### config.mk
export PLATFORM = ihp-sg13g2
export DESIGN_NAME = game_ctrl
export DESIGN_NICKNAME = d
export VERILOG_FILES = /design/src/rtl/game_ctrl.sv
export SDC_FILE = /design/constraint.sdc
export NUM_CORES = 1
export LEC_CHECK = 0
export BUFFER_PORTS_ARGS = -buffer_cell sg13g2_buf_4
export CORE_UTILIZATION = 60
export DETAILED_ROUTE_END_ITERATION = 6
export PLACE_DENSITY = 0.85
export SLEW_MARGIN = 20
export SYNTH_ARGS = -nofsm -noshare
export SYNTH_HDL_FRONTEND = slang
export SYNTH_SLANG_ARGS = --single-unit
### constraint.sdc
create_clock -name clk -period 2.15 [get_ports clk]
set_input_delay 0.215 -clock clk [delete_from_list [all_inputs] [get_ports clk]]
set_output_delay 0.215 -clock clk [all_outputs]
set_load 0.01 [all_outputs]
### src/rtl/game_ctrl.sv
// Maze game sequencer: keypad edge detection, idle/countdown/play/result FSM,
// play timer and frame select for the dot-matrix datapath.
module game_ctrl #(
  parameter int PLAY_TIME = 30,
  parameter int COUNT_S   = 3,
  parameter int HOLD_S    = 5
) (
  input  logic        clk,
  input  logic        reset,
  input  logic        tick_1s,
  input  logic [11:0] key,
  input  logic        collision,
  input  logic        goal,
  output logic [3:0]  move_req,
  output logic        player_rst,
  output logic [1:0]  disp_mode,
  output logic [5:0]  time_left,
  output logic [2:0]  state,
  output logic        beep,
  output logic        timeover
);

  typedef enum logic [2:0] {
    IDLE      = 3'd0,
    COUNTDOWN = 3'd1,
    PLAY      = 3'd2,
    SUCCESS   = 3'd3,
    FAIL      = 3'd4
  } state_t;

  state_t      state_q, state_n;
  logic [11:0] key_prev;
  logic [11:0] rise;
  logic [3:0]  sec_cnt, sec_n;
  logic [5:0]  time_n;
  logic [3:0]  move_n;
  logic        prst_n, beep_n, tover_n;
  logic [1:0]  disp_n;

  assign rise  = key & ~key_prev;
  assign state = state_q;

  always_ff @(posedge clk) begin
    if (!reset) begin
      state_q    <= IDLE;
      key_prev   <= 12'hFFF;
      sec_cnt    <= 4'd0;
      time_left  <= 6'(PLAY_TIME);
      move_req   <= 4'd0;
      player_rst <= 1'b0;
      beep       <= 1'b0;
      timeover   <= 1'b0;
      disp_mode  <= 2'd0;
    end else begin
      state_q    <= state_n;
      key_prev   <= key;
      sec_cnt    <= sec_n;
      time_left  <= time_n;
      move_req   <= move_n;
      player_rst <= prst_n;
      beep       <= beep_n;
      timeover   <= tover_n;
      disp_mode  <= disp_n;
    end
  end

  always_comb begin
    state_n = state_q;
    sec_n   = sec_cnt;
    time_n  = time_left;
    move_n  = 4'd0;
    prst_n  = 1'b0;
    beep_n  = 1'b0;
    tover_n = timeover;
    unique case (state_q)
      IDLE: begin
        time_n = 6'(PLAY_TIME);
        if (rise[4]) begin
          state_n = COUNTDOWN;
          sec_n   = 4'(COUNT_S);
          prst_n  = 1'b1;
          beep_n  = 1'b1;
        end
      end
      COUNTDOWN: begin
        // A false start wins over a tick arriving in the same cycle.
        if (|rise) begin
          state_n = FAIL;
          tover_n = 1'b0;
          sec_n   = 4'(HOLD_S);
          beep_n  = 1'b1;
        end else if (tick_1s) begin
          beep_n = 1'b1;
          sec_n  = sec_cnt - 4'd1;
          if (sec_cnt == 4'd1) state_n = PLAY;
        end
      end
      PLAY: begin
        if (collision) begin
          state_n = FAIL;
          tover_n = 1'b0;
          sec_n   = 4'(HOLD_S);
          beep_n  = 1'b1;
        end else if (goal) begin
          state_n = SUCCESS;
          sec_n   = 4'(HOLD_S);
          beep_n  = 1'b1;
        end else if (tick_1s && time_left == 6'd1) begin
          state_n = FAIL;
          time_n  = 6'd0;
          tover_n = 1'b1;
          sec_n   = 4'(HOLD_S);
          beep_n  = 1'b1;
        end else begin
          if (tick_1s && time_left != 6'd0) time_n = time_left - 6'd1;
          if (rise[1])      move_n = 4'b0001;
          else if (rise[7]) move_n = 4'b0010;
          else if (rise[3]) move_n = 4'b0100;
          else if (rise[5]) move_n = 4'b1000;
        end
      end
      SUCCESS, FAIL: begin
        if (tick_1s) begin
          sec_n = sec_cnt - 4'd1;
          if (sec_cnt == 4'd1) begin
            state_n = IDLE;
            tover_n = 1'b0;
            time_n  = 6'(PLAY_TIME);
          end
        end
      end
      default: state_n = IDLE;
    endcase
  end

  always_comb begin
    disp_n = 2'd0;
    unique case (state_n)
      IDLE:      disp_n = 2'd0;
      COUNTDOWN: disp_n = 2'd1;
      PLAY:      disp_n = 2'd1;
      SUCCESS:   disp_n = 2'd2;
      FAIL:      disp_n = 2'd3;
      default:   disp_n = 2'd0;
    endcase
  end

endmodule
==> results.sh, run 1 <==
export IMPL_area_growth_pct=27.4
export IMPL_drv_fanout=0
export IMPL_clk_insertion_delay_late_ps=220
export IMPL_cts_sinks=34
export IMPL_peakVddDrop_mv=2.52
export IMPL_setup_viol=0
export IMPL_period_share_pct=73.1
export IMPL_final_cell_mix="buf_4, dfrbpq_1, tiehi"
export IMPL_vias=1554
export IMPL_yosysWarnings=1
export IMPL_cts_buffers=9
export IMPL_yosysUniqueCellTypes=27
export IMPL_clock_path_buffers=2
export IMPL_busiest_layer="Metal2"
export IMPL_grt_pass1_wl_mm=9.76
export IMPL_synth_cells=205
export IMPL_leakagePower_nw=89.7
export IMPL_setup_tns_ps=0
export IMPL_p_per_area_mw_per_mm2=326
export IMPL_postRouteAntennaNets=0
export IMPL_initial_core_util_pct=61.7
export IMPL_endpoint_kind="flop"
export IMPL_final_net_count=300
export IMPL_layout_commonest_cell="buf_4"
export IMPL_die_w_um=108
export IMPL_grt_max_degree=9
export IMPL_metal2_usage_pct=19.3
export IMPL_grtUsagemetal4_pct=0.0813
export IMPL_grt_usage_pct=7.38
export IMPL_grtUsagemetal3_pct=11.2
export IMPL_crit_start="time_left[2]"
export IMPL_clock_fmax_ghz=0.636
export IMPL_hold_worst_slack_ps=151
export IMPL_nWellTaps=0
export IMPL_crit_type="flop to flop"
export IMPL_drive_gt1_share_pct=16.0
export IMPL_fin_ws_ps=579
export IMPL_cp_arrival_ps=1660
export IMPL_cts_resized=0
export IMPL_n_antenna_cell=0
export IMPL_post_drt_wl_per_cell_um=20.3
export IMPL_dpl_hpwl_mm=4.54
export IMPL_nFillCells=250
export IMPL_worstHoldStart="key[11]"
export IMPL_grt_ovfl_total=0
export IMPL_synth_seq_cells=34
export IMPL_firstDrtPassIters=4
export IMPL_slew_viol_final=0
export IMPL_period_minus_slack_ps=1570
export IMPL_seq_area_frac_synth_pct=51.5
export IMPL_globalplace_congestion=0.475
export IMPL_synth_area_mm2=0.00324
export IMPL_drc_errors=0
export IMPL_core_mm2=0.00524
export IMPL_hold_class="input pin to flop"
export IMPL_maxSlewHeadroom_pct=82.8
export IMPL_required_ps=2240
export IMPL_antenna_found_initial=0
export IMPL_routed_wl_mm=5.81
export IMPL_r2r_start="time_left[2]"
export IMPL_htreeDepth=3
export IMPL_grt_setup_unrepaired="false"
export IMPL_portBuffers=34
export IMPL_hold_viol_final=0
export IMPL_via_per_inst=5.41
export IMPL_status="complete, no violations"
export IMPL_drv_cap=0
export IMPL_cts_hold_fix_buffers=0
export IMPL_root_buffer="buf_4"
export IMPL_pre_cts_slack_ps=637
export IMPL_ios=35
export IMPL_grt_pass1_vias=1664
export IMPL_clk_pin_slew_ps=50
export IMPL_start_kind="flop"
export IMPL_fp_row_count=19
export IMPL_syn_avg_cell_area_um2=15.8
export IMPL_cts_tree="built"
export IMPL_fp_dieArea_mm2=0.0118
export IMPL_postCtsSetupBuffers=0
export IMPL_die_h_um=108
export IMPL_skew_ps=9.94
export IMPL_drt_iter0_drc=120
export IMPL_worstMarginPinSlew_ps=433
export IMPL_path_max_fanout=7
stage by stage:
stage / instance area, um^2 / total power, mW / instances / util, %
after CTS: 4120 / 1.35 / 287 / 78.6
after global routing: 4120 / 1.40 / 287 / 78.6
after floorplan: 3470 / 0.978 / 238 / -
after global placement: 3960 / 1.03 / 272 / 75.5
after detailed placement: 3960 / 1.03 / 272 / 75.5
final: 4120 / 1.35 / 287 / 78.6
cell families (layout without fill, tap and decap cells):
kind of cell	Yosys count	after routing	synth area share, %
flops	34	34	51.5
other cells	1	34	0.224
simple gates	109	109	31.2
compound gates	43	43	13.1
buf+inv	18	67	3.93
sequential cells by signal, summed over array words and instances (netlist names):
signal / count
player_rst: 1
disp_mode: 2
sec_cnt: 4
move_req: 4
time_left: 6
key_prev: 12
beep: 1
timeover: 1
state: 3
synth_stat cells (all sizes together):
master / n / area [um^2]
dfrbpq: 34 / 1670
nand2b: 24 / 223
nand2: 19 / 138
a21oi: 17 / 154
o21ai: 17 / 154
nor2: 16 / 116
nor2b: 12 / 109
buf: 10 / 83.5
nor4: 10 / 131
inv: 8 / 43.5
nor3: 7 / 63.5
nand3: 5 / 45.4
a21o: 4 / 50.8
and4: 4 / 58.1
a221oi: 3 / 43.5
and2: 3 / 27.2
nand4: 3 / 32.7
or2: 3 / 27.2
a22oi: 2 / 21.7
nand3b: 1 / 12.7
or3: 1 / 12.7
or4: 1 / 14.5
tiehi: 1 / 7.26
critical path, stage by stage, from the launching register on:
cell      delay [ps]
dfrbpq_1         220
nor4_2           180
nand4_1          350
a221oi_1         350
nor2b_1          100
nor4_2           150
a21oi_1          100
metal layers:
layer,vias up,routed length [um]
Metal5,-,26
Metal4,2,120
Metal3,31,2520
Metal2,660,3150
Metal1,861,-
power breakdown:
part | switching (mW) | total, mW | internal, mW
Sequential | 0.0133 | 0.878 | 0.865
Combinational | 0.0815 | 0.149 | 0.0677
Clock | 0.156 | 0.318 | 0.162
Total | 0.251 | 1.35 | 1.09
cell type report:
type / instances / area (um^2) / area share [%]
clock buffers: 9 / 131 / 3.17
clock inverters: 6 / 32.7 / 0.793
inverters: 8 / 43.5 / 1.06
multi-input cells: 152 / 1440 / 34.8
flip-flops and latches: 34 / 1670 / 40.4
tie cells: 34 / 247 / 5.99
repair buffers: 44 / 566 / 13.7
worst paths after layout:
| kind | cells after the start | slack [ps] | end |
|---|---|---|---|
| setup / recovery | 6 | 580 | sec_cnt[2] |
| hold / removal | 2 | 150 | key_prev[11] |
| setup reg to reg | 6 | 580 | sec_cnt[2] |
| hold reg to reg | 1 | 250 | move_req[0] |
No activity file was read; power rests on OpenSTA's default activity.
==> run 2: changes to the inputs <==
--- a/config.mk
+++ b/config.mk
@@ -6,9 +6,9 @@
 export NUM_CORES = 1
 export LEC_CHECK = 0
 export BUFFER_PORTS_ARGS = -buffer_cell sg13g2_buf_4
-export CORE_UTILIZATION = 60
+export CORE_UTILIZATION = 50
 export DETAILED_ROUTE_END_ITERATION = 6
-export PLACE_DENSITY = 0.85
+export PLACE_DENSITY = 0.75
 export SLEW_MARGIN = 20
 export SYNTH_ARGS = -nofsm -noshare
 export SYNTH_HDL_FRONTEND = slang
==> constraint.sdc (replaced) <==
create_clock -name clk -period 1.3 [get_ports clk]
set_input_delay 0.13 -clock clk [delete_from_list [all_inputs] [get_ports clk]]
set_output_delay 0.13 -clock clk [all_outputs]
set_load 0.01 [all_outputs]
==> run 2 against run 1 <==
Against the previous run:
- cell area increased by 3.9%
- first-iteration DRC count down 29%
- via count rose by 8.5%
- non-clock buffer count increased by 16
- largest cell class unchanged
- largest power group unchanged
==> results.sh, run 2 (synthesized netlist as in run 1, its figures left out) <==
export IMPL_cp_arrival_ps=1330
export IMPL_grt_usage_pct=6.86
export IMPL_htreeDepth=3
export IMPL_power_switching_mw=0.420
export IMPL_drt_iter0_drc=85
export IMPL_drive_gt1_share_pct=19.1
export IMPL_grt_pass1_vias=1710
export IMPL_swShare_pct=18.8
export IMPL_required_ps=1390
export IMPL_drv_cap=0
export IMPL_cts_hold_fix_buffers=0
export IMPL_area_growth_pct=32.3
export IMPL_p_per_area_mw_per_mm2=523
export IMPL_largest_reg_flops=12
export IMPL_leakagePower_nw=134
export IMPL_start_kind="flop"
export IMPL_internal_power_mw=1.82
export IMPL_seq_power_share_pct=64.9
export IMPL_cts_tree="built"
export IMPL_portBuffers=34
export IMPL_drv_fanout=0
export IMPL_stdcell_area_mm2=0.00428
export IMPL_layout_commonest_cell="buf_4"
export IMPL_final_net_count=316
export IMPL_status="complete, no violations"
export IMPL_postPlaceCellArea_mm2=0.00402
export IMPL_grt_ovfl_total=0
export IMPL_setup_viol=0
export IMPL_initial_core_util_pct=53.4
export IMPL_clkPwrFrac_pct=23.4
export IMPL_maxSlewHeadroom_pct=89.4
export IMPL_root_buffer="buf_4"
export IMPL_period_share_pct=94.8
export IMPL_endpoint_kind="flop"
export IMPL_fin_util_pct=70.6
export IMPL_die_w_um=115
export IMPL_final_cell_mix="buf_4, tiehi, dfrbpq_1"
export IMPL_fin_ws_ps=67.0
export IMPL_skew_ps=5.43
export IMPL_worstMarginPinSlew_ps=267
export IMPL_clock_path_buffers=2
export IMPL_antenna_found_initial=0
export IMPL_post_drt_wl_per_cell_um=21.0
export IMPL_nWellTaps=0
export IMPL_path_max_fanout=5
export IMPL_globalplace_congestion=0.496
export IMPL_slew_viol_final=0
export IMPL_clk_insertion_delay_late_ps=220
export IMPL_largest_registers="key_prev (12), time_left (6)"
export IMPL_largest_register="key_prev"
export IMPL_crit_type="flop to flop"
export IMPL_die_h_um=115
export IMPL_p_comb_share_pct=11.7
export IMPL_pre_cts_slack_ps=-9.60
export IMPL_grt_max_degree=9
export IMPL_clock_fmax_ghz=0.811
export IMPL_ios=35
export IMPL_core_mm2=0.00606
export IMPL_firstDrtPassIters=5
export IMPL_p_total_mw=2.24
export IMPL_fp_dieArea_mm2=0.0133
export IMPL_grt_setup_unrepaired="true"
export IMPL_cts_sinks=34
export IMPL_via_per_inst=5.56
export IMPL_dpl_hpwl_mm=4.89
export IMPL_n_antenna_cell=0
export IMPL_cts_buffers=9
export IMPL_routed_wl_mm=6.36
export IMPL_peakVddDrop_mv=2.86
export IMPL_clk_pin_slew_ps=40
export IMPL_postRouteAntennaNets=0
export IMPL_grt_pass1_wl_mm=10.2
export IMPL_drc_errors=0
export IMPL_period_minus_slack_ps=1230
export IMPL_vias=1686
export IMPL_hold_viol_final=0
export IMPL_hold_class="input pin to flop"
export IMPL_fp_row_count=20
export IMPL_setup_tns_ps=0
==> run 2: critical path, stage by stage, from the launching register on <==
cell,delay [ps]
dfrbpq_2,210
nor4_2,150
nand4_1,170
buf_1,100
a221oi_1,170
nor2b_1,80
nor4_2,130
a21oi_1,90
==> run 2: repair_timing <==
| action | in CTS | in global routing |
|---|---|---|
| hold endpoints to repair | 0 | 0 |
| gates resized for setup | 1 | 10 |
| setup buffers | 1 | 6 |
| setup endpoints to repair | 2 | 10 |
| pin swaps | 1 | 6 |
==> run 2: final timing paths <==
check	start	to	slack, ps	depth (start not counted)
max	time_left[3]	sec_cnt[2]	70	7
min	key[8]	key_prev[8]	70	2
max reg2reg	time_left[3]	sec_cnt[2]	70	7
min reg2reg	key_prev[1]	move_req[0]	260	1
==> run 2: final cells by class <==
cell class / count / area, um^2
fill: 306 / 1780
sequential: 34 / 1670
multi-input combinational: 152 / 1470
timing repair buffer: 60 / 688
tie: 34 / 247
clock buffer: 9 / 131
inverter: 8 / 43.5
clock inverter: 6 / 32.7
==> run 2: power by group through the flow <==
| stage | logic (mW) | registers [mW] | clock network, mW |
|---|---|---|---|
| 5_1_grt | 0.291 | 1.46 | 0.592 |
| 4_1_cts | 0.249 | 1.45 | 0.546 |
| 2_1_floorplan | 0.155 | 1.46 | 0 |
| 3_5_place_dp | 0.248 | 1.47 | 0 |
| 3_3_place_gp | 0.246 | 1.47 | 0 |
| 6_report | 0.262 | 1.45 | 0.524 |
==> run 2: per-stage QoR <==
stage	hold slack, ps	instances
after global routing	39.6	303
after floorplan	227	238
after CTS	54.9	297
final	66.8	303
after detailed placement	251	281
after global placement	253	281
==> run 2: routing by layer <==
metal / vias to the layer above / part of all wire, % / track usage, % / wire (um)
Metal2: 735 / 51 / 18.1 / 3270
Metal3: 59 / 44 / 10.3 / 2810
Metal4: 0 / 4.4 / 0.105 / 280
Metal5: - / 0 / 0 / 0
Metal1: 892 / - / - / -
==> run 3: changes to the inputs <==
--- a/config.mk
+++ b/config.mk
@@ -5,10 +5,11 @@
 export SDC_FILE = /design/constraint.sdc
 export NUM_CORES = 1
 export LEC_CHECK = 0
-export BUFFER_PORTS_ARGS = -buffer_cell sg13g2_buf_4
-export CORE_UTILIZATION = 50
+export CORE_UTILIZATION = 55
 export DETAILED_ROUTE_END_ITERATION = 6
-export PLACE_DENSITY = 0.75
+export DONT_BUFFER_PORTS = 1
+export PLACE_DENSITY = 0.74
+export RECOVER_POWER = 50
 export SLEW_MARGIN = 20
 export SYNTH_ARGS = -nofsm -noshare
 export SYNTH_HDL_FRONTEND = slang
==> run 3 against run 2 <==
Against the previous run:
- flip-flop and latch count is the same
- final cell count shrank 6.9%
- largest cell class unchanged
- sequential share of layout area grew 2.4 points
- core utilization grew 2.9 points
- via count grew 1.9%
- critical endpoint unchanged
- non-clock buffer count shrank 21
- count of clock-buffer cells in the layout is the same
- highest routed layer is now Metal5
- register-to-register slack lost 40 ps
==> results.sh, run 3 (synthesized netlist as in run 1, its figures left out) <==
export IMPL_grt_pass1_wl_mm=10.5
export IMPL_leakagePower_nw=114
export IMPL_grt_max_degree=16
export IMPL_core_mm2=0.00548
export IMPL_hold_viol_final=0
export IMPL_regToRegSetupSlack_ps=30
export IMPL_cpMostUsedCell="nor4_2"
export IMPL_slew_viol_final=0
export IMPL_maxSlewHeadroom_pct=84.3
export IMPL_fp_row_count=19
export IMPL_n_antenna_cell=0
export IMPL_slowest_stage="a221oi_1"
export IMPL_rr_worst_depth=6
export IMPL_grt_ovfl_total=0
export IMPL_cts_sinks=34
export IMPL_drv_cap=0
export IMPL_r2r_start="time_left[4]"
export IMPL_postPlaceCellArea_mm2=0.00354
export IMPL_via_per_inst=6.09
export IMPL_fp_dieArea_mm2=0.0125
export IMPL_globalplace_congestion=0.478
export IMPL_htreeDepth=3
export IMPL_drv_fanout=0
export IMPL_grt_setup_unrepaired="true"
export IMPL_setup_tns_ps=0
export IMPL_period_minus_slack_ps=1270
export IMPL_drc_errors=0
export IMPL_drt_iter0_drc=111
export IMPL_root_buffer="buf_4"
export IMPL_min_path_cells=2
export IMPL_cp_arrival_ps=1360
export IMPL_path_max_fanout=3
export IMPL_largest_registers="key_prev (12), time_left (6)"
export IMPL_nWellTaps=0
export IMPL_routed_wl_mm=7.02
export IMPL_largest_register="key_prev"
export IMPL_clk_pin_slew_ps=40
export IMPL_power_switching_mw=0.409
export IMPL_worstMarginPinSlew_ps=395
export IMPL_cts_tree="built"
export IMPL_cts_buffers=9
export IMPL_fin_cells=282
export IMPL_peakVddDrop_mv=4.10
export IMPL_die_w_um=112
export IMPL_clock_path_buffers=2
export IMPL_p_total_mw=2.21
export IMPL_firstDrtPassIters=4
export IMPL_clock_fmax_ghz=0.787
export IMPL_portBuffers=0
export IMPL_clkPwrFrac_pct=23.2
export IMPL_p_per_area_mw_per_mm2=550
export IMPL_pre_cts_slack_ps=49.6
export IMPL_setup_viol=0
export IMPL_ios=35
export IMPL_cp_cell_sequence="nor4_2, nand4_1, a221oi_1, nor2b_1, nor4_2, a21oi_1"
export IMPL_min_to="beep"
export IMPL_worstHoldStart="reset"
export IMPL_die_h_um=112
export IMPL_layout_commonest_cell="tiehi"
export IMPL_grt_pass1_vias=1620
export IMPL_largest_reg_flops=12
export IMPL_nFillCells=243
export IMPL_antenna_found_initial=0
export IMPL_clk_insertion_delay_late_ps=220
export IMPL_postRouteAntennaNets=0
export IMPL_required_ps=1390
export IMPL_internal_power_mw=1.81
export IMPL_hold_worst_slack_ps=20.3
export IMPL_p_comb_share_pct=11.0
export IMPL_seq_power_share_pct=65.8
export IMPL_fin_util_pct=73.5
export IMPL_slowest_delay_ps=250
export IMPL_post_drt_wl_per_cell_um=24.9
export IMPL_period_share_pct=97.8
export IMPL_stdcell_area_mm2=0.00403
export IMPL_register_area_mm2=0.00167
export IMPL_dpl_hpwl_mm=4.98
export IMPL_final_cell_mix="tiehi, dfrbpq_1, nand2b_1"
export IMPL_vias=1718
export IMPL_multi_input_area_mm2=0.00149
export IMPL_r2r_end="sec_cnt[2]"
export IMPL_drive_gt1_share_pct=9.57
export IMPL_crit_type="flop to flop"
export IMPL_area_growth_pct=24.5
export IMPL_start_kind="flop"
export IMPL_skew_ps=5.89
export IMPL_final_net_count=295
export IMPL_swShare_pct=18.5
export IMPL_endpoint_kind="flop"
export IMPL_hold_class="input pin to flop"
export IMPL_fin_ws_ps=29.0
export IMPL_initial_core_util_pct=59.0
export IMPL_post_place_cells=249
export IMPL_status="complete, no violations"
export IMPL_grt_usage_pct=7.79
==> run 3: cell types whose count changed in the layout (fill, tap and decap cells not counted), sizes merged <==
cell and change:
buf -35, dlygate4sd3 +14
==> run 3: final cells by class <==
cell class                      count  share of cell area, %
Sequential cell                    34                   41.4
Timing Repair Buffer               39                   10.4
Inverter                            8                   1.13
Clock buffer                        9                   3.24
Tie cell                           34                   6.13
Multi-Input combinational cell    152                   36.9
Clock inverter                      6                  0.811
==> run 3: worst max path at each step <==
stage                 start  slack, ps           end  depth (start not counted)
2_1_floorplan  time_left[2]         70    sec_cnt[2]                          7
3_3_place_gp       state[2]        120   move_req[3]                          5
3_5_place_dp   time_left[5]         50  disp_mode[1]                          7
4_1_cts        time_left[5]         30  disp_mode[1]                          7
5_1_grt        time_left[4]        -60    sec_cnt[2]                          6
6_report       time_left[4]         30    sec_cnt[2]                          6
==> run 3: power by group through the flow <==
stage	combinational, mW	sequential, mW	clock, mW
2_1_floorplan	0.155	1.46	0
3_3_place_gp	0.182	1.47	0
3_5_place_dp	0.189	1.47	0
4_1_cts	0.210	1.46	0.530
5_1_grt	0.268	1.46	0.588
6_report	0.244	1.46	0.514
==> run 3: worst max-delay path: cells and delay by family, from the launching register on <==
family / cells / cell delay [ps]
and+or+nand+nor: 4 / 600
DFF: 1 / 190
AOI/OAI and AO/OA: 2 / 340
==> run 3: per-layer routing <==
metal | GRT usage, % | vias up | wire, um
Metal5 | 0 | - | 32
Metal4 | 0.231 | 2 | 378
Metal3 | 11.0 | 66 | 2890
Metal2 | 21.3 | 799 | 3720
Metal1 | - | 851 | -
==> run 3: what timing repair did <==
action | 4_1_cts | 5_1_grt
hold endpoints to repair | 13 | 7
hold buffers | 8 | 6
resized for setup | 0 | 14
setup buffers | 0 | 2
endpoints found under the setup margin | 0 | 17
